This run uses the IHP SG13G2 PDK with a modified .lib file. The gates' delay, capacitance and power values were changed, so the results differ from those of the original IHP SG13G2. The other PDK files (.lef, .gds, wire RC) are unchanged.

**config.mk**
```make
export PLATFORM = ihp-sg13g2
export DESIGN_NAME = ib_lut_pingpong_load_ctrl
export DESIGN_NICKNAME = d
export VERILOG_FILES = /design/src/rtl/ib_lut_pkg.sv /design/src/rtl/ib_lut_wr_stage.sv /design/src/rtl/ib_lut_pingpong_load_ctrl.sv
export SDC_FILE = /design/constraint.sdc
export NUM_CORES = 1
export LEC_CHECK = 0
export BUFFER_PORTS_ARGS = -buffer_cell sg13g2_buf_2
export CAP_MARGIN = 20
export CORE_MARGIN = 20
export CORE_UTILIZATION = 30
export DETAILED_ROUTE_END_ITERATION = 10
export LIB_FILES = /design/modified/sg13g2_stdcell_typ_1p20V_25C.lib
export SLEW_MARGIN = 20
export SYNTH_ARGS = -nofsm -noshare
export SYNTH_HDL_FRONTEND = slang
export SYNTH_HIERARCHICAL = 1
export SYNTH_SLANG_ARGS = --single-unit
```
**constraint.sdc**
```tcl
create_clock -name write_clk -period 0.8 [get_ports write_clk]
set_input_delay 0.12 -clock write_clk [delete_from_list [all_inputs] [get_ports write_clk]]
set_output_delay 0.12 -clock write_clk [all_outputs]
set_load 0.05 [all_outputs]
```
**src/rtl/ib_lut_pkg.sv**
```systemverilog
// Shared defaults and FSM state encoding for the IB-LUT ping/pong reload controller.
package ib_lut_pkg;

    localparam int unsigned DFLT_QUAN_SIZE     = 3;
    localparam int unsigned DFLT_PAGE_NUM      = 32;
    localparam int unsigned DFLT_ADDR_BITWIDTH = 5;

    typedef enum logic [1:0] {
        ST_IDLE  = 2'd0,
        ST_LOAD  = 2'd1,
        ST_READY = 2'd2
    } state_e;

endpackage

```
**src/rtl/ib_lut_wr_stage.sv**
```systemverilog
// One-cycle LUTRAM write register: turns an accepted beat into a banked write next cycle.
module ib_lut_wr_stage
    import ib_lut_pkg::*;
#(
    parameter int unsigned QUAN_SIZE     = DFLT_QUAN_SIZE,
    parameter int unsigned ADDR_BITWIDTH = DFLT_ADDR_BITWIDTH
) (
    input  logic                     clk,
    input  logic                     rst_n,
    input  logic                     wr_valid_i,
    input  logic                     wr_bank_i,
    input  logic [ADDR_BITWIDTH-1:0] wr_addr_i,
    input  logic [QUAN_SIZE-1:0]     wr_data_i,
    input  logic                     flush_i,
    output logic [1:0]               we_o,
    output logic [ADDR_BITWIDTH-1:0] waddr_o,
    output logic [QUAN_SIZE-1:0]     wdata_o
);

    logic [1:0]               we_q, we_d;
    logic [ADDR_BITWIDTH-1:0] addr_q, addr_d;
    logic [QUAN_SIZE-1:0]     data_q, data_d;

    always_comb begin
        we_d   = '0;
        addr_d = addr_q;
        data_d = data_q;
        if (wr_valid_i && !flush_i) begin
            we_d[wr_bank_i] = 1'b1;
            addr_d          = wr_addr_i;
            data_d          = wr_data_i;
        end
    end

    always_ff @(posedge clk or negedge rst_n) begin
        if (!rst_n) begin
            we_q   <= '0;
            addr_q <= '0;
            data_q <= '0;
        end else begin
            we_q   <= we_d;
            addr_q <= addr_d;
            data_q <= data_d;
        end
    end

    assign we_o    = we_q;
    assign waddr_o = addr_q;
    assign wdata_o = data_q;

endmodule

```
**src/rtl/ib_lut_pingpong_load_ctrl.sv**
```systemverilog
// Loads a streamed IB-LUT page set into the shadow bank and swaps banks at the
// decoder's iteration boundary once the shadow set is complete.
module ib_lut_pingpong_load_ctrl
    import ib_lut_pkg::*;
#(
    parameter int unsigned QUAN_SIZE     = DFLT_QUAN_SIZE,
    parameter int unsigned PAGE_NUM      = DFLT_PAGE_NUM,
    parameter int unsigned ADDR_BITWIDTH = DFLT_ADDR_BITWIDTH
) (
    input  logic                     write_clk,
    input  logic                     rstn,
    input  logic                     load_req_i,
    input  logic                     load_abort_i,
    input  logic                     s_valid_i,
    input  logic [QUAN_SIZE-1:0]     s_data_i,
    output logic                     s_ready_o,
    input  logic                     swap_req_i,
    output logic                     swap_ack_o,
    output logic                     swap_stall_o,
    output logic [1:0]               lut_we_o,
    output logic [ADDR_BITWIDTH-1:0] lut_waddr_o,
    output logic [QUAN_SIZE-1:0]     lut_wdata_o,
    output logic                     rd_bank_sel_o,
    output logic                     busy_o,
    output logic                     shadow_vld_o
);

    // One extra bit so PAGE_NUM == 2**ADDR_BITWIDTH fits without wrapping.
    localparam int unsigned CNT_W = ADDR_BITWIDTH + 1;

    state_e           state_q, state_d;
    logic [CNT_W-1:0] cnt_q, cnt_d;
    logic             rd_bank_sel_q, rd_bank_sel_d;
    logic             shadow_vld_q, shadow_vld_d;
    logic             swap_ack_q, swap_ack_d;
    logic             beat_acc, last_beat, do_swap, wr_pending;

    assign wr_pending = |lut_we_o;
    assign beat_acc   = (state_q == ST_LOAD) && s_valid_i && !load_abort_i;
    assign last_beat  = beat_acc && (cnt_q == CNT_W'(PAGE_NUM - 1));
    // Swap waits for the final write to retire so the new active bank is whole.
    assign do_swap    = (state_q == ST_READY) && swap_req_i && shadow_vld_q
                        && !wr_pending && !load_abort_i;

    always_ff @(posedge write_clk or negedge rstn) begin
        if (!rstn) state_q <= ST_IDLE;
        else       state_q <= state_d;
    end

    always_comb begin
        state_d = state_q;
        unique case (state_q)
            ST_IDLE:  if (load_req_i) state_d = ST_LOAD;
            ST_LOAD: begin
                if (load_abort_i)   state_d = ST_IDLE;
                else if (last_beat) state_d = ST_READY;
            end
            ST_READY: if (load_abort_i || do_swap) state_d = ST_IDLE;
            default:  state_d = ST_IDLE;
        endcase
    end

    always_comb begin
        s_ready_o    = 1'b0;
        busy_o       = 1'b0;
        swap_stall_o = 1'b0;
        s_ready_o    = (state_q == ST_LOAD);
        busy_o       = (state_q != ST_IDLE);
        swap_stall_o = swap_req_i && !((state_q == ST_READY) && shadow_vld_q);
    end

    always_comb begin
        cnt_d         = cnt_q;
        rd_bank_sel_d = rd_bank_sel_q;
        shadow_vld_d  = shadow_vld_q;
        swap_ack_d    = 1'b0;
        if ((state_q == ST_IDLE) && load_req_i) begin
            cnt_d        = '0;
            shadow_vld_d = 1'b0;
        end
        if (beat_acc)  cnt_d = cnt_q + CNT_W'(1);
        if (last_beat) shadow_vld_d = 1'b1;
        if (load_abort_i && (state_q != ST_IDLE)) shadow_vld_d = 1'b0;
        if (do_swap) begin
            rd_bank_sel_d = ~rd_bank_sel_q;
            swap_ack_d    = 1'b1;
            shadow_vld_d  = 1'b0;
        end
    end

    always_ff @(posedge write_clk or negedge rstn) begin
        if (!rstn) begin
            cnt_q         <= '0;
            rd_bank_sel_q <= 1'b0;
            shadow_vld_q  <= 1'b0;
            swap_ack_q    <= 1'b0;
        end else begin
            cnt_q         <= cnt_d;
            rd_bank_sel_q <= rd_bank_sel_d;
            shadow_vld_q  <= shadow_vld_d;
            swap_ack_q    <= swap_ack_d;
        end
    end

    ib_lut_wr_stage #(
        .QUAN_SIZE     (QUAN_SIZE),
        .ADDR_BITWIDTH (ADDR_BITWIDTH)
    ) u_wr_stage (
        .clk        (write_clk),
        .rst_n      (rstn),
        .wr_valid_i (beat_acc),
        .wr_bank_i  (~rd_bank_sel_q),
        .wr_addr_i  (cnt_q[ADDR_BITWIDTH-1:0]),
        .wr_data_i  (s_data_i),
        .flush_i    (load_abort_i),
        .we_o       (lut_we_o),
        .waddr_o    (lut_waddr_o),
        .wdata_o    (lut_wdata_o)
    );

    assign swap_ack_o    = swap_ack_q;
    assign rd_bank_sel_o = rd_bank_sel_q;
    assign shadow_vld_o  = shadow_vld_q;

endmodule
```
**ihp-sg13g2_excerpts/config.mk**
```make
# Some lines of ihp-sg13g2/config.mk
# A value set with ?= is a default, which the design's own settings replace.
export DONT_USE_CELLS += \
sg13g2_lgcp_1 \
sg13g2_sighold \
sg13g2_slgcp_1 \
sg13g2_dfrbp_2
export CORE_MARGIN ?= 17.5
export PLACE_DENSITY ?= 0.65
export MIN_ROUTING_LAYER    ?= Metal2
export MAX_ROUTING_LAYER    ?= Metal5
```
**ihp-sg13g2_excerpts/tech.lef**
```lef
# Some lines of ihp-sg13g2/lef/sg13g2_tech.lef
LAYER Metal1
  TYPE ROUTING ;
  DIRECTION HORIZONTAL ;
  PITCH 0.42 ;
  WIDTH 0.16 ;
END Metal1
LAYER Metal2
  TYPE ROUTING ;
  DIRECTION VERTICAL ;
  PITCH 0.48 ;
  WIDTH 0.20 ;
END Metal2
LAYER Metal3
  TYPE ROUTING ;
  DIRECTION HORIZONTAL ;
  PITCH 0.42 ;
  WIDTH 0.20 ;
END Metal3
LAYER Metal4
  TYPE ROUTING ;
  DIRECTION VERTICAL ;
  PITCH 0.48 ;
  WIDTH 0.20 ;
END Metal4
LAYER Metal5
  TYPE ROUTING ;
  DIRECTION HORIZONTAL ;
  PITCH 0.42 ;
  WIDTH 0.20 ;
END Metal5
# Some lines of ihp-sg13g2/lef/sg13g2_stdcell.lef
SITE CoreSite
  CLASS CORE ;
  SIZE 0.48 BY 3.78 ;
END CoreSite
```
**ihp-sg13g2_excerpts/setRC.tcl**
```tcl
# Some lines of ihp-sg13g2/setRC.tcl
# Resistance in kohm and capacitance in pF, per um of wire. Final timing uses extracted values instead.
set_layer_rc -layer Metal2 -resistance 2.53519E-03 -capacitance 1.69121E-04
set_layer_rc -layer Metal3 -resistance 1.54329E-03 -capacitance 1.82832E-04
set_layer_rc -layer Metal4 -resistance 6.31424E-04 -capacitance 1.66454E-04
set_layer_rc -layer Metal5 -resistance 6.84051E-04 -capacitance 8.57431E-05
set_wire_rc -signal -resistance 2.07259E-03 -capacitance 1.73072E-04
set_wire_rc -clock -resistance 2.48603E-03 -capacitance 1.44812E-04
```
**ihp-sg13g2_excerpts/modified/cells.lib**
```liberty
/* modified .lib (not the original values) */
/* An excerpt, not the whole library; the values are the modified ones that the flow read. It holds,
   for a selection of cell families, the type with the most total area after synthesis of run 1. It
   also covers part of the worst setup path after layout of run 1. Some of that path's arcs have
   their delay table, with only the index points near the path's slews and loads. Where several
   tables fit an arc's edges, the slowest sets its delay; tables that set no delay on this path are
   left out. The other tables are samples, cut to their first index points. Everything else is left
   out. */
/* /design/modified/sg13g2_stdcell_typ_1p20V_25C.lib (modified) */
library (sg13g2_stdcell_typ_1p20V_25C) {
  delay_model : table_lookup;
  capacitive_load_unit (1,pf);
  leakage_power_unit : "1pW";
  time_unit : "1ns";
  voltage_unit : "1V";
  nom_voltage : 1.2;
  power_lut_template (POWER_7x7ds1) {
    variable_1 : input_transition_time;
    variable_2 : total_output_net_capacitance;
  }
  lu_table_template (TIMING_DELAY_7x7ds1) {
    variable_1 : input_net_transition;
    variable_2 : total_output_net_capacitance;
  }
  power_lut_template (passive_POWER_7x1ds1) {
    variable_1 : input_transition_time;
  }
  cell (sg13g2_a21o_1) {
    area : 12.7008;
    cell_leakage_power : 102.892;
    pin (X) {
      direction : "output";
      function : "((A1*A2)+B1)";
      max_capacitance : 0.3;
      timing () {
        related_pin : "A2";
        timing_sense : positive_unate;
        timing_type : combinational;
        when : "!B1";
        cell_fall (TIMING_DELAY_7x7ds1) {
          index_1 ("0.0186, 0.0966");
          index_2 ("0.001, 0.0234");
          values ( \
            "0.104575, 0.171634", \
            "0.137076, 0.20482" \
          );
        }
      }
      timing () {
        related_pin : "B1";
        timing_sense : positive_unate;
        timing_type : combinational;
        when : "(A1 * !A2)";
        cell_fall (TIMING_DELAY_7x7ds1) {
          index_1 ("0.0186, 0.0966, 0.174");
          index_2 ("0.001, 0.0234");
          values ( \
            "0.0937458, 0.160943", \
            "0.127452, 0.195036", \
            "0.152004, 0.221168" \
          );
        }
      }
    }
    pin (A1) {
      direction : "input";
      capacitance : 0.00277193;
    }
    pin (A2) {
      direction : "input";
      capacitance : 0.00286349;
    }
    pin (B1) {
      direction : "input";
      capacitance : 0.00268426;
    }
  }
  cell (sg13g2_and4_1) {
    area : 14.5152;
    cell_leakage_power : 89.6263;
    pin (X) {
      direction : "output";
      function : "(A*B*C*D)";
      max_capacitance : 0.3;
      timing () {
        related_pin : "A";
        timing_sense : positive_unate;
        timing_type : combinational;
        cell_rise (TIMING_DELAY_7x7ds1) {
          index_1 ("0.0186, 0.0966, 0.174");
          index_2 ("0.001, 0.0234");
          values ( \
            "0.0625807, 0.108158", \
            "0.079123, 0.125077", \
            "0.0926338, 0.139092" \
          );
        }
      }
    }
    pin (A) {
      direction : "input";
      capacitance : 0.00234607;
    }
    pin (B) {
      direction : "input";
      capacitance : 0.00247083;
    }
    pin (C) {
      direction : "input";
      capacitance : 0.00246628;
    }
    pin (D) {
      direction : "input";
      capacitance : 0.00247416;
    }
  }
  cell (sg13g2_buf_1) {
    area : 7.2576;
    pin (X) {
      direction : "output";
      function : "A";
      max_capacitance : 0.3;
      timing () {
        related_pin : "A";
        timing_sense : positive_unate;
        timing_type : combinational;
        cell_fall (TIMING_DELAY_7x7ds1) {
          index_1 ("0.0186, 0.0966");
          index_2 ("0.001, 0.0234, 0.039");
          values ( \
            "0.030038, 0.0614979, 0.0813812", \
            "0.0487243, 0.0810175, 0.100938" \
          );
        }
      }
    }
    pin (A) {
      direction : "input";
      capacitance : 0.00219549;
    }
  }
  cell (sg13g2_buf_8) {
    area : 23.5872;
    cell_leakage_power : 471.029;
    pin (X) {
      direction : "output";
      function : "A";
      max_capacitance : 2.4;
    }
    pin (A) {
      direction : "input";
      capacitance : 0.00830881;
    }
  }
  cell (sg13g2_dfrbpq_1) {
    area : 48.9888;
    cell_leakage_power : 260.363;
    pin (Q) {
      direction : "output";
      function : "IQ";
      max_capacitance : 0.3;
      timing () {
        related_pin : "CLK";
        timing_sense : non_unate;
        timing_type : rising_edge;
        cell_fall (TIMING_DELAY_7x7ds1) {
          index_1 ("0.0186, 0.0966, 0.174");
          index_2 ("0.001, 0.0234");
          values ( \
            "0.0971996, 0.131744", \
            "0.120893, 0.155517", \
            "0.136822, 0.171427" \
          );
        }
      }
    }
    pin (CLK) {
      direction : "input";
      capacitance : 0.0026312;
      internal_power () {
        rise_power (passive_POWER_7x1ds1) {
          index_1 ("0.0186, 0.0966");
          values ( \
            "0.0135876, 0.0131124" \
          );
        }
      }
    }
    pin (D) {
      direction : "input";
      capacitance : 0.00134864;
    }
    pin (RESET_B) {
      direction : "input";
      capacitance : 0.00483233;
    }
    ff (IQ,IQN) {
      clear : "RESET_B'";
      clocked_on : "CLK";
      next_state : "D";
    }
  }
  cell (sg13g2_inv_1) {
    area : 5.4432;
    cell_leakage_power : 52.2927;
    pin (Y) {
      direction : "output";
      function : "!(A)";
      max_capacitance : 0.3;
      timing () {
        related_pin : "A";
        timing_sense : negative_unate;
        timing_type : combinational;
        cell_rise (TIMING_DELAY_7x7ds1) {
          index_1 ("0.0186, 0.0966");
          index_2 ("0.001, 0.0234, 0.039");
          values ( \
            "0.0141896, 0.0585789, 0.0884145", \
            "0.027485, 0.0878915, 0.118916" \
          );
        }
      }
    }
    pin (A) {
      direction : "input";
      capacitance : 0.00263805;
    }
  }
  cell (sg13g2_mux2_1) {
    area : 18.144;
    cell_leakage_power : 226.632;
    pin (X) {
      direction : "output";
      function : "(!S*A0)+(S*A1)";
      max_capacitance : 0.3;
      timing () {
        related_pin : "A0";
        timing_sense : positive_unate;
        timing_type : combinational;
        cell_rise (TIMING_DELAY_7x7ds1) {
          index_1 ("0.0186, 0.0966, 0.174");
          index_2 ("0.001, 0.0234");
          values ( \
            "0.0614324, 0.116346", \
            "0.0890472, 0.144219", \
            "0.107839, 0.163705" \
          );
        }
      }
      internal_power () {
        related_pin : "S";
        rise_power (POWER_7x7ds1) {
          index_1 ("0.0186, 0.0966, 0.174");
          index_2 ("0.001, 0.0234");
          values ( \
            "0.0103475, 0.0107814", \
            "0.0102434, 0.0106553", \
            "0.0102078, 0.010539" \
          );
        }
      }
    }
    pin (A0) {
      direction : "input";
      capacitance : 0.00314202;
    }
    pin (A1) {
      direction : "input";
      capacitance : 0.00325961;
    }
    pin (S) {
      direction : "input";
      capacitance : 0.00570685;
    }
  }
  cell (sg13g2_nand2_1) {
    area : 7.2576;
    cell_leakage_power : 40.6228;
    pin (Y) {
      direction : "output";
      function : "!(A*B)";
      max_capacitance : 0.3;
    }
    pin (A) {
      direction : "input";
      capacitance : 0.00271277;
    }
    pin (B) {
      direction : "input";
      capacitance : 0.00279943;
    }
  }
  cell (sg13g2_nand2b_1) {
    area : 9.072;
    pin (Y) {
      direction : "output";
      function : "!(!A_N*B)";
      max_capacitance : 0.3;
      timing () {
        related_pin : "A_N";
        timing_sense : positive_unate;
        timing_type : combinational;
        cell_fall (TIMING_DELAY_7x7ds1) {
          index_1 ("0.0186, 0.0966, 0.174");
          index_2 ("0.001, 0.0234");
          values ( \
            "0.0394697, 0.0999722", \
            "0.0597606, 0.120637", \
            "0.0723492, 0.133413" \
          );
        }
      }
    }
    pin (A_N) {
      direction : "input";
      capacitance : 0.00210765;
    }
    pin (B) {
      direction : "input";
      capacitance : 0.00284385;
    }
  }
  cell (sg13g2_nor2b_1) {
    area : 9.072;
    cell_leakage_power : 88.5754;
    pin (Y) {
      direction : "output";
      function : "!(A+!B_N)";
      max_capacitance : 0.3;
      timing () {
        related_pin : "A";
        timing_sense : negative_unate;
        timing_type : combinational;
        cell_rise (TIMING_DELAY_7x7ds1) {
          index_1 ("0.0186, 0.0966, 0.174");
          index_2 ("0.001, 0.0234");
          values ( \
            "0.02084, 0.0991719", \
            "0.0343699, 0.119982", \
            "0.0416636, 0.139713" \
          );
        }
      }
    }
    pin (A) {
      direction : "input";
      capacitance : 0.00397593;
    }
    pin (B_N) {
      direction : "input";
      capacitance : 0.00308166;
    }
  }
  cell (sg13g2_o21ai_1) {
    area : 9.072;
    cell_leakage_power : 115.242;
    pin (Y) {
      direction : "output";
      function : "!((A1+A2)*B1)";
      max_capacitance : 0.3;
      timing () {
        related_pin : "A1";
        timing_sense : negative_unate;
        timing_type : combinational;
        cell_rise (TIMING_DELAY_7x7ds1) {
          index_1 ("0.0186, 0.0966");
          index_2 ("0.001, 0.0234, 0.039");
          values ( \
            "0.0621626, 0.207973, 0.307815", \
            "0.0886739, 0.23811, 0.338215" \
          );
        }
      }
      internal_power () {
        related_pin : "B1";
        rise_power (POWER_7x7ds1) {
          index_1 ("0.0186, 0.0966");
          index_2 ("0.001, 0.0234, 0.039");
          values ( \
            "0.00141543, 0.00184466, 0.00183829", \
            "0.00128725, 0.0016474, 0.00167997" \
          );
        }
      }
    }
    pin (A1) {
      direction : "input";
      capacitance : 0.00424815;
    }
    pin (A2) {
      direction : "input";
      capacitance : 0.00420916;
    }
    pin (B1) {
      direction : "input";
      capacitance : 0.00404413;
    }
  }
  cell (sg13g2_or2_1) {
    area : 9.072;
    cell_leakage_power : 93.0649;
    pin (X) {
      direction : "output";
      function : "(A+B)";
      max_capacitance : 0.3;
      timing () {
        related_pin : "A";
        timing_sense : positive_unate;
        timing_type : combinational;
        cell_rise (TIMING_DELAY_7x7ds1) {
          index_1 ("0.0186, 0.0966, 0.174");
          index_2 ("0.001, 0.0234");
          values ( \
            "0.0315654, 0.068511", \
            "0.052377, 0.0896157", \
            "0.0657983, 0.103524" \
          );
        }
      }
    }
    pin (A) {
      direction : "input";
      capacitance : 0.00306125;
    }
    pin (B) {
      direction : "input";
      capacitance : 0.00284843;
    }
  }
  cell (sg13g2_xnor2_1) {
    area : 14.5152;
    cell_leakage_power : 93.4882;
    pin (Y) {
      direction : "output";
      function : "!(A^B)";
      max_capacitance : 0.3;
      timing () {
        related_pin : "A";
        timing_sense : non_unate;
        timing_type : combinational;
        cell_rise (TIMING_DELAY_7x7ds1) {
          index_1 ("0.0186, 0.0966, 0.174");
          index_2 ("0.001, 0.0234, 0.039");
          values ( \
            "0.0397092, 0.136083, 0.201733", \
            "0.0598146, 0.159566, 0.225482", \
            "0.0723045, 0.179848, 0.246333" \
          );
        }
      }
    }
    pin (A) {
      direction : "input";
      capacitance : 0.00618397;
    }
    pin (B) {
      direction : "input";
      capacitance : 0.00559714;
    }
  }
}
```
(results with the modified .lib)
# Use of the excerpt's cells after synthesis of run 1
[synth_cell_usage]
columns = ["lib_cell", "n", "area_um2"]
rows = [
  ["dfrbpq_1", 21, 1028.8],
  ["mux2_1", 8, 145.2],
  ["o21ai_1", 8, 72.6],
  ["nand2_1", 6, 43.5],
  ["a21o_1", 3, 38.1],
  ["inv_1", 5, 27.2],
  ["nor2b_1", 3, 27.2],
  ["buf_8", 1, 23.6],
  ["nand2b_1", 2, 18.1],
  ["or2_1", 2, 18.1],
  ["and4_1", 1, 14.5],
  ["xnor2_1", 1, 14.5],
  ["types not in the excerpt (12)", 22, 226.8],
  ["total", 83, 1698.3],
]

# Cell delays on the worst setup path of the routed design of run 1
# With extracted wires. A load is pins plus wire; the timer also models wire resistance, so a delay can differ from the table's value at that load.
[layout_path_start]
kind = "flip-flop to flip-flop"
launch_clock_arrival_ns = 0.1020
[layout_path_arcs]
columns = ["lib_cell", "pins", "edges", "wire_delay_in_ns", "in_slew_ns", "fanout", "load_cap_pF", "cell_delay_ns", "out_arrival_ns"]
rows = [
  ["dfrbpq_1", "CLK->Q", "rise->fall", 0.0000, 0.0248, 2, 0.0080, 0.1099, 0.2119],
  ["buf_1", "A->X", "fall->fall", 0.0001, 0.0212, 7, 0.0270, 0.0665, 0.2785],
  ["nand2b_1", "A_N->Y", "fall->fall", 0.0003, 0.0510, 2, 0.0094, 0.0705, 0.3493],
  ["a21o_2", "A2->X", "fall->fall", 0.0001, 0.0418, 2, 0.0068, 0.1509, 0.5002],
  ["a21o_1", "B1->X", "fall->fall", 0.0001, 0.0376, 1, 0.0048, 0.1132, 0.6136],
  ["a21o_1", "A2->X", "fall->fall", 0.0000, 0.0331, 1, 0.0043, 0.1206, 0.7341],
]
[layout_capture]
arrival_time_ns = 0.7342
t_required_ns = 0.8264
path_slack_ns = 0.0922

(results with the modified .lib)
==> results of run 1 <==
==> critical path, cell delays in order (launching register included) <==
cell,delay (ns)
dfrbpq_1,0.11
buf_1,0.07
nand2b_1,0.07
a21o_2,0.15
a21o_1,0.11
a21o_1,0.12
==> cells by family after synthesis <==
family	synth area share, %
flip-flops	60.58
XOR/XNOR	1.709
multiplexers	8.547
AO/OA/AOI/OAI	8.974
buffers and inverters	3.419
AND/OR/NAND/NOR	16.77
==> final timing paths <==
| path | slack [ns] | endpoint | from | cells after the start |
|---|---|---|---|---|
| hold reg to reg | 0.19 | u_wr_stage/we_o[0] | rd_bank_sel_o | 2 |
| setup / recovery | 0.09 | cnt_q[2] | state_q[0] | 5 |
| min in group write_clk | 0.14 | swap_ack_o | load_abort_i | 2 |
| max in group asynchronous | 0.52 | u_wr_stage/waddr_o[2] | rstn | 2 |
| setup reg to reg | 0.09 | cnt_q[2] | state_q[0] | 5 |
| hold / removal | 0.14 | u_wr_stage/wdata_o[1] | rstn | 1 |
==> registers in the layout (all words and copies together) (netlist names) <==
| name | flops |
|---|---|
| cnt_q | 6 |
| u_wr_stage/waddr_o | 5 |
| u_wr_stage/wdata_o | 3 |
| state_q | 2 |
| u_wr_stage/we_o | 2 |
| rd_bank_sel_o | 1 |
| shadow_vld_o | 1 |
| swap_ack_o | 1 |
==> stage by stage <==
stage / cell area [um^2] / worst slack [ns]
floorplan: 1698 / 0.08895
global route: 2039 / 0.03316
detailed placement: 1950 / 0.04023
CTS: 2039 / 0.09058
global placement: 1950 / 0.07027
finish: 2039 / 0.09222
==> metal layers <==
layer   global-route usage, %  vias up
Metal1                      -      380
Metal3                  4.646        2
Metal2                  7.752      287
Metal4                      0        0
Metal5                      0        -
==> power breakdown <==
group	total [mW]	internal (mW)	switching [mW]
Clock	0.392	0.169	0.223
Combinational	0.369	0.127	0.242
Sequential	1.94	1.90	0.0404
Total	2.70	2.20	0.505
==> synth_stat cells <==
cell      count
nand3_1       4
nand2b_2      1
o21ai_1       8
a21o_2        1
inv_1         5
nor2_1        2
xor2_1        1
inv_2         1
and2_1        1
or2_1         2
nor2b_2       1
dfrbpq_1     21
nor3_1        3
buf_8         1
nor4_1        1
nand2b_1      2
nand2_1       6
a21o_1        3
and4_1        1
xnor2_1       1
nor2b_1       3
nand3b_1      3
a21oi_1       3
mux2_1        8
==> cell type report <==
type,instances,area [um^2]
sequential,21,1029
clock buffer,5,72.58
multi-input combinational,55,611.5
fill,346,3339
clock inverter,3,16.33
inverter,6,34.47
timing repair buffer,32,275.8
==> impl_metrics.json, run 1 <==
{
  "final_common_cell": "buf_2",
  "hold_ws_ns": 0.1372,
  "grt_pass1_vias": 686,
  "drive_above_1_share_pct": 27.05,
  "setup_viol": 0,
  "hold_path.class": "input port to asynchronous set/reset pin",
  "core_area_um2": 5378,
  "overflow": 0,
  "synth_top_cell_by_area": "dfrbpq_1",
  "dp_cells": 114,
  "ant_nets": 0,
  "clk_pin_slew_ns": 0.02,
  "n_antenna_cell": 0,
  "rows": 19,
  "numCtsBuffers": 5,
  "numClockSinks": 21,
  "clockBufferDepth": 2,
  "post_cts.repair.setup_buffers": 0,
  "synth.avg_cell_area_um2": 20.46,
  "clkLatencyLatePin_ns": 0.10,
  "grt_setup_unrepaired": "no",
  "routedLengthmetal2_um": 1580,
  "antenna_found_initial": 0,
  "first_iter_violations": 32,
  "layout_common_cells": "buf_2, dfrbpq_1",
  "worstPathRequired_ns": 0.83,
  "syn_inst": 83,
  "io_buffers": 24,
  "vias_per_cell": 5.484,
  "syn_nets": 92,
  "slew_viol_final": 0,
  "fin_cells": 122,
  "crit_fanout": 7,
  "wl_metal4_um": 18,
  "total_power_mw": 2.704,
  "route.metal3.wl_um": 1166,
  "yosysUniqueCellTypes": 24,
  "design.portCount": 25,
  "synth_area_leaders": "dfrbpq_1, mux2_1, o21ai_1",
  "dieWidth_um": 115.2,
  "start_util_pct": 31.58,
  "drc": 0,
  "wire_per_inst_um": 22.66,
  "fin_setup_tns_ns": 0,
  "worst_pin_slew_ns": 0.1733,
  "worst_setup_path_start_kind": "flop",
  "ys_ff_latch": 21,
  "syn_area_um2": 1698,
  "wl_um": 2765,
  "h-tree-depth": 2,
  "powerDensity_nw_per_um2": 1326,
  "crit_arrival_ns": 0.73,
  "yosysSeqAreaShare_pct": 60.58,
  "vias": 669,
  "criticalPathCategory": "flop to flop",
  "cp-end-kind": "flop",
  "place_congestion": 0.5207,
  "root_buffer": "buf_4",
  "leakagePower_nw": 159.8,
  "grt_pass1_wl_um": 4312,
  "netlist.area_leader.share_pct": 60.58,
  "grt_usage_pct": 2.998,
  "status": "completed",
  "max_freq_mhz": 1413,
  "firstDrtPassIters": 2,
  "nets": 130,
  "die_h_um": 115.2,
  "dieArea_um2": 13280,
  "topRoutingLayerUsed": "Metal4",
  "drv_cap": 0,
  "peakVddDrop_uv": 4793,
  "post_cts_resized": 0,
  "fanout_violations": 0,
  "final_util_pct": 37.92,
  "hold_buffers": 0,
  "period_minus_slack_ns": 0.7078,
  "fin_worst_skew_ns": 0.003467,
  "cts_tree": "built",
  "hold_violations": 0,
  "period_share_pct": 88.47,
  "hpwl_um": 2245,
  "nWellTaps": 0,
  "area_delta_synth_final_pct": 20.09,
  "ys_warn_count": 4,
  "grt_max_degree": 9,
  "max_slew_margin_pct": 93.09
}
Note: power is estimated with default switching activity, not from simulation.
==> run 2: changes to the inputs <==
--- a/config.mk
+++ b/config.mk
@@ -8,9 +8,10 @@
 export BUFFER_PORTS_ARGS = -buffer_cell sg13g2_buf_2
 export CAP_MARGIN = 20
 export CORE_MARGIN = 20
-export CORE_UTILIZATION = 30
+export CORE_UTILIZATION = 40
 export DETAILED_ROUTE_END_ITERATION = 10
 export LIB_FILES = /design/modified/sg13g2_stdcell_typ_1p20V_25C.lib
+export MAX_ROUTING_LAYER = Metal4
 export SLEW_MARGIN = 20
 export SYNTH_ARGS = -nofsm -noshare
 export SYNTH_HDL_FRONTEND = slang
(results with the modified .lib)
==> run 2 against run 1 <==
Net effect:
- final area decreased by 1.6%
- global-route usage increased by 2.7 points
- worst hold slack lost 0.0029 ns
- sequential share of layout area is 0.82 points higher
- first-iteration DRC count is 47% higher
- die area down 17%
- clock-buffer cell count unchanged
- critical endpoint is now u_wr_stage/wdata_o[0]
- sequential power about the same
- register-to-register slack is essentially flat
- combinational power decreased by 2%
- setup slack lost 0.0087 ns
- via count rose by 1.3%
==> impl_metrics.json, run 2 (synthesis gave the netlist of run 1 again) <==
{
  "status": "completed",
  "antenna_found_initial": 0,
  "design.portCount": 25,
  "clockBufferDepth": 2,
  "rows": 16,
  "hold_path.class": "input port to flop",
  "firstDrtPassIters": 4,
  "grt_max_degree": 9,
  "largest_register_ffs": 6,
  "start_util_pct": 43.33,
  "hpwl_um": 2266,
  "swShare_pct": 19.19,
  "hold_buffers": 0,
  "nWellTaps": 0,
  "max_slew_margin_pct": 92.89,
  "clk_pin_slew_ns": 0.04,
  "fin_setup_tns_ns": 0,
  "core_area_um2": 3919,
  "vias_per_cell": 5.603,
  "period_minus_slack_ns": 0.7165,
  "r2r_cells": 6,
  "grt_pass1_wl_um": 4572,
  "first_iter_violations": 47,
  "crit_fanout": 8,
  "drive_above_1_share_pct": 28.10,
  "dp_slack_ns": 0.06012,
  "worstPathRequired_ns": 0.83,
  "drv_cap": 0,
  "crit_arrival_ns": 0.75,
  "slew_viol_final": 0,
  "post_cts_resized": 0,
  "comb_power_share_pct": 13.9,
  "drc": 0,
  "ant_nets": 0,
  "fin_worst_skew_ns": 0.003366,
  "worstHoldPathCells": 2,
  "die_h_um": 105.2,
  "grt_usage_pct": 5.715,
  "cts_tree": "built",
  "area_delta_synth_final_pct": 18.16,
  "vias": 678,
  "grt_pass1_vias": 711,
  "setup_ws_ns": 0.08349,
  "numCtsBuffers": 5,
  "clkLatencyLatePin_ns": 0.11,
  "internal-power_mw": 2.120,
  "final_common_cell": "buf_2",
  "regMostFlops": "cnt_q",
  "grt.metal2_usage_pct": 10.99,
  "hold_violations": 0,
  "seqPwrFrac_pct": 74.0,
  "overflow": 0,
  "setup_viol": 0,
  "post_cts.repair.setup_buffers": 0,
  "dieWidth_um": 105.2,
  "n_antenna_cell": 0,
  "layout_common_cells": "buf_2, dfrbpq_1, inv_1, o21ai_1, mux2_1",
  "root_buffer": "buf_2",
  "peakVddDrop_uv": 5925,
  "numClockSinks": 21,
  "cp-end-kind": "flop",
  "fanout_violations": 0,
  "criticalPathCategory": "flop to flop",
  "leakagePower_nw": 94.85,
  "nFillCells": 218,
  "total_power_mw": 2.624,
  "max_freq_mhz": 1396,
  "grtUsagemetal4_pct": 0,
  "nets": 129,
  "p_clk_share_pct": 12.2,
  "switchingPower_mw": 0.5035,
  "powerDensity_nw_per_um2": 1308,
  "dieArea_um2": 11060,
  "period_share_pct": 89.56,
  "wire_per_inst_um": 23.79,
  "use_metal3_pct": 6.042,
  "io_buffers": 24,
  "wl_um": 2879,
  "h-tree-depth": 2,
  "worst_pin_slew_ns": 0.1783,
  "place_congestion": 0.5914,
  "worst_setup_path_start_kind": "flop",
  "grt_setup_unrepaired": "no",
  "grt_busiest_layer": "Metal2"
}
## run 2: cell types whose count changed in the layout (fill, tap and decap cells not counted), sizes merged
cell	change
buf	-1
## run 2: path summary, 6_finish.rpt
check | startpoint | slack [ns] | endpoint
min in group asynchronous | rstn | 0.14 | u_wr_stage/wdata_o[0]
max | state_q[0] | 0.08 | u_wr_stage/wdata_o[0]
max reg2reg | state_q[0] | 0.08 | u_wr_stage/wdata_o[0]
max in group asynchronous | rstn | 0.51 | u_wr_stage/waddr_o[3]
min | load_abort_i | 0.13 | swap_ack_o
min reg2reg | rd_bank_sel_o | 0.19 | u_wr_stage/we_o[0]
## run 2: power by group through the flow
stage	logic, mW	registers (mW)	clock network [mW]
after floorplan	0.144	2.07	0
after global placement	0.365	1.96	0
after detailed placement	0.367	1.96	0
after CTS	0.368	1.94	0.334
after global routing	0.386	1.95	0.373
final	0.363	1.94	0.319
## run 2: through the flow
step,util [%],cell area [um^2],hold slack (ns),cells
final,51.20,2007,0.1344,121
after detailed placement,49.63,1945,0.1921,113
after global routing,51.20,2007,0.1271,121
after global placement,49.63,1945,0.1922,113
after floorplan,-,1698,0.1711,83
after CTS,51.20,2007,0.1315,121
## run 2: cell type report
type	count	area [um^2]	share of cell area, %
clock buffers	5	45.36	2.260
clock inverters	3	16.33	0.8137
inverters	6	34.47	1.718
multi-input cells	55	611.5	30.47
flip-flops and latches	21	1029	51.27
repair buffers	31	270.3	13.47
## run 2: worst max-delay path: stages (launching register included)
cell and delay [ns]:
dfrbpq_1 0.16, nand3b_1 0.09, nand2b_2 0.08, inv_2 0.03, nor2b_2 0.07, buf_2 0.09, mux2_1 0.13
## run 2: per-layer routing
metal	vias to the layer above	routed length, um
Metal1	375	-
Metal3	10	1219
Metal5	-	0
Metal2	293	1612
Metal4	0	47
==> run 3: changes to the inputs <==
--- a/config.mk
+++ b/config.mk
@@ -15,5 +15,4 @@
 export SLEW_MARGIN = 20
 export SYNTH_ARGS = -nofsm -noshare
 export SYNTH_HDL_FRONTEND = slang
-export SYNTH_HIERARCHICAL = 1
 export SYNTH_SLANG_ARGS = --single-unit
(results with the modified .lib)
==> run 3 against run 2 <==
Net effect:
- fmax is 0.31% lower
- global-route usage is 0.34 points lower
- clock-buffer cell count unchanged
- non-clock buffer count is the same
- largest cell class unchanged
==> impl_metrics.json, run 3 <==
{
  "status": "completed",
  "grt_max_degree": 9,
  "swShare_pct": 19.45,
  "cp_top_family": "compound AO/OA/AOI/OAI gates",
  "hold_path.class": "input port to flop",
  "core_area_um2": 3919,
  "h-tree-depth": 2,
  "fin_worst_skew_ns": 0.005192,
  "critical_path_buf_inv_count": 0,
  "nets": 128,
  "synth.avg_cell_area_um2": 20.26,
  "hold_buffers": 0,
  "firstDrtPassIters": 4,
  "slew_viol_final": 0,
  "yosysUniqueCellTypes": 24,
  "dieArea_um2": 11070,
  "drive_above_1_share_pct": 27.50,
  "p_clk_share_pct": 12.7,
  "worst_setup_path_start_kind": "flop",
  "io_buffers": 24,
  "vias": 691,
  "layout_common_cells": "buf_2, dfrbpq_1, inv_1, mux2_1, o21ai_1",
  "die_h_um": 105.2,
  "numCtsBuffers": 5,
  "period_minus_slack_ns": 0.7188,
  "area_delta_synth_final_pct": 16.95,
  "ys_ff_latch": 21,
  "comb_power_share_pct": 13.3,
  "post_cts.repair.setup_buffers": 0,
  "leakagePower_nw": 92.44,
  "route.metal3.wl_um": 1363,
  "clk_pin_slew_ns": 0.04,
  "cp_common_cell": "a21o_1",
  "ys_warn_count": 1,
  "setup_viol": 0,
  "fin_setup_tns_ns": 0,
  "syn_nets": 93,
  "total_power_mw": 2.619,
  "internal-power_mw": 2.110,
  "drc": 0,
  "vias_per_cell": 5.758,
  "nWellTaps": 0,
  "yosysMostFrequentCell": "dfrbpq_1",
  "final_common_cell": "buf_2",
  "worst_pin_slew_ns": 0.1847,
  "cts_tree": "built",
  "drv_cap": 0,
  "synth_top_cell_by_area": "dfrbpq_1",
  "crit_chain": "nand2b_2 > a21o_2 > a21o_1 > a21o_1",
  "worstPathRequired_ns": 0.84,
  "root_buffer": "buf_2",
  "synth_common_cells": "dfrbpq_1, mux2_1, inv_1, o21ai_1",
  "syn_area_um2": 1702,
  "cp_slowest_stage_delay_ns": 0.18,
  "wire_per_inst_um": 23.21,
  "grt_pass1_wl_um": 4370,
  "largest_register_ffs": 6,
  "yosysSeqAreaShare_pct": 60.45,
  "clkLatencyLatePin_ns": 0.11,
  "syn_inst": 84,
  "design.portCount": 25,
  "antenna_found_initial": 0,
  "period_share_pct": 89.85,
  "wl_metal4_um": 31,
  "criticalPathCategory": "flop to flop",
  "grt_setup_unrepaired": "no",
  "netlist.area_leader.share_pct": 60.45,
  "grt_pass1_vias": 745,
  "dieWidth_um": 105.2,
  "numClockSinks": 21,
  "grt_usage_pct": 5.374,
  "synth_area_leaders": "dfrbpq_1, mux2_1, o21ai_1",
  "hpwl_um": 2140,
  "clockBufferDepth": 2,
  "fanout_violations": 0,
  "wl_um": 2785,
  "nFillCells": 234,
  "peakVddDrop_uv": 9919,
  "rows": 16,
  "overflow": 0,
  "slowest_stage": "a21o_2",
  "max_freq_mhz": 1391,
  "cp-end-kind": "flop",
  "start_util_pct": 43.43,
  "n_antenna_cell": 0,
  "seqPwrFrac_pct": 74.1,
  "place_congestion": 0.5814,
  "crit_arrival_ns": 0.76,
  "powerDensity_nw_per_um2": 1316,
  "ant_nets": 0,
  "routedLengthmetal2_um": 1390,
  "first_iter_violations": 87,
  "synth_flop_cell": "dfrbpq_1",
  "crit_fanout": 7,
  "post_cts_resized": 0,
  "regMostFlops": "cnt_q",
  "max_slew_margin_pct": 92.64,
  "hold_violations": 0,
  "switchingPower_mw": 0.5094
}
## run 3: stage by stage
step	instances	area (um^2)	hold WS [ns]	utilization, %	setup WS [ns]
floorplan	84	1702	0.1718	-	0.1133
global placement	112	1929	0.1738	49.21	0.09409
detailed placement	112	1929	0.1729	49.21	0.08300
CTS	120	1990	0.1223	50.79	0.08522
global route	120	1990	0.1207	50.79	0.06017
finish	120	1990	0.1264	50.79	0.08123
## run 3: cell families (layout without fill, tap and decap cells)
group                  Yosys count  after routing  synth area share (%)
AND/OR/NAND/NOR                 28             28                 15.46
flip-flops                      21             21                 60.45
AO/OA/AOI/OAI                   15             15                 9.060
buffers and inverters           10             46                 4.798
multiplexers                     8              8                 8.529
XOR/XNOR                         2              2                 1.706
## run 3: layer usage
metal | up-vias | GRT usage (%) | part of all wire [%]
Metal3 | 4 | 6.375 | 49
Metal2 | 317 | 9.400 | 50
Metal4 | 0 | 0 | 1.1
Metal1 | 370 | - | -
Metal5 | - | - | 0
## run 3: path summary, 6_finish.rpt
path,startpoint,slack (ns),cells after the start,end
min,load_abort_i,0.13,2,swap_ack_o
max reg2reg,state_q[0],0.08,4,cnt_q[2]
min in group asynchronous,rstn,0.14,1,u_wr_stage.waddr_o[1]
min reg2reg,rd_bank_sel_o,0.18,1,u_wr_stage.we_o[1]
max,state_q[0],0.08,4,cnt_q[2]
max in group asynchronous,rstn,0.51,2,rd_bank_sel_o
## run 3: area by class of cell
type	instances	area [um^2]	area share [%]
clock inverter	3	16.33	0.8204
inverter	7	38.10	1.914
timing repair buffer	31	270.3	13.58
sequential	21	1029	51.69
multi-input combinational	53	591.5	29.72
clock buffer	5	45.36	2.279
## run 3: worst register-to-register path, stage by stage, from the launching register on
cell and delay (ns):
dfrbpq_1 0.15, nand2b_2 0.09, a21o_2 0.18, a21o_1 0.12, a21o_1 0.11
## run 3: power by group through the flow
stage | Combinational [mW] | Sequential, mW | Clock [mW]
finish | 0.347 | 1.94 | 0.333
global route | 0.372 | 1.95 | 0.373
CTS | 0.354 | 1.94 | 0.337
detailed placement | 0.352 | 1.96 | 0
global placement | 0.352 | 1.96 | 0
floorplan | 0.139 | 2.07 | 0
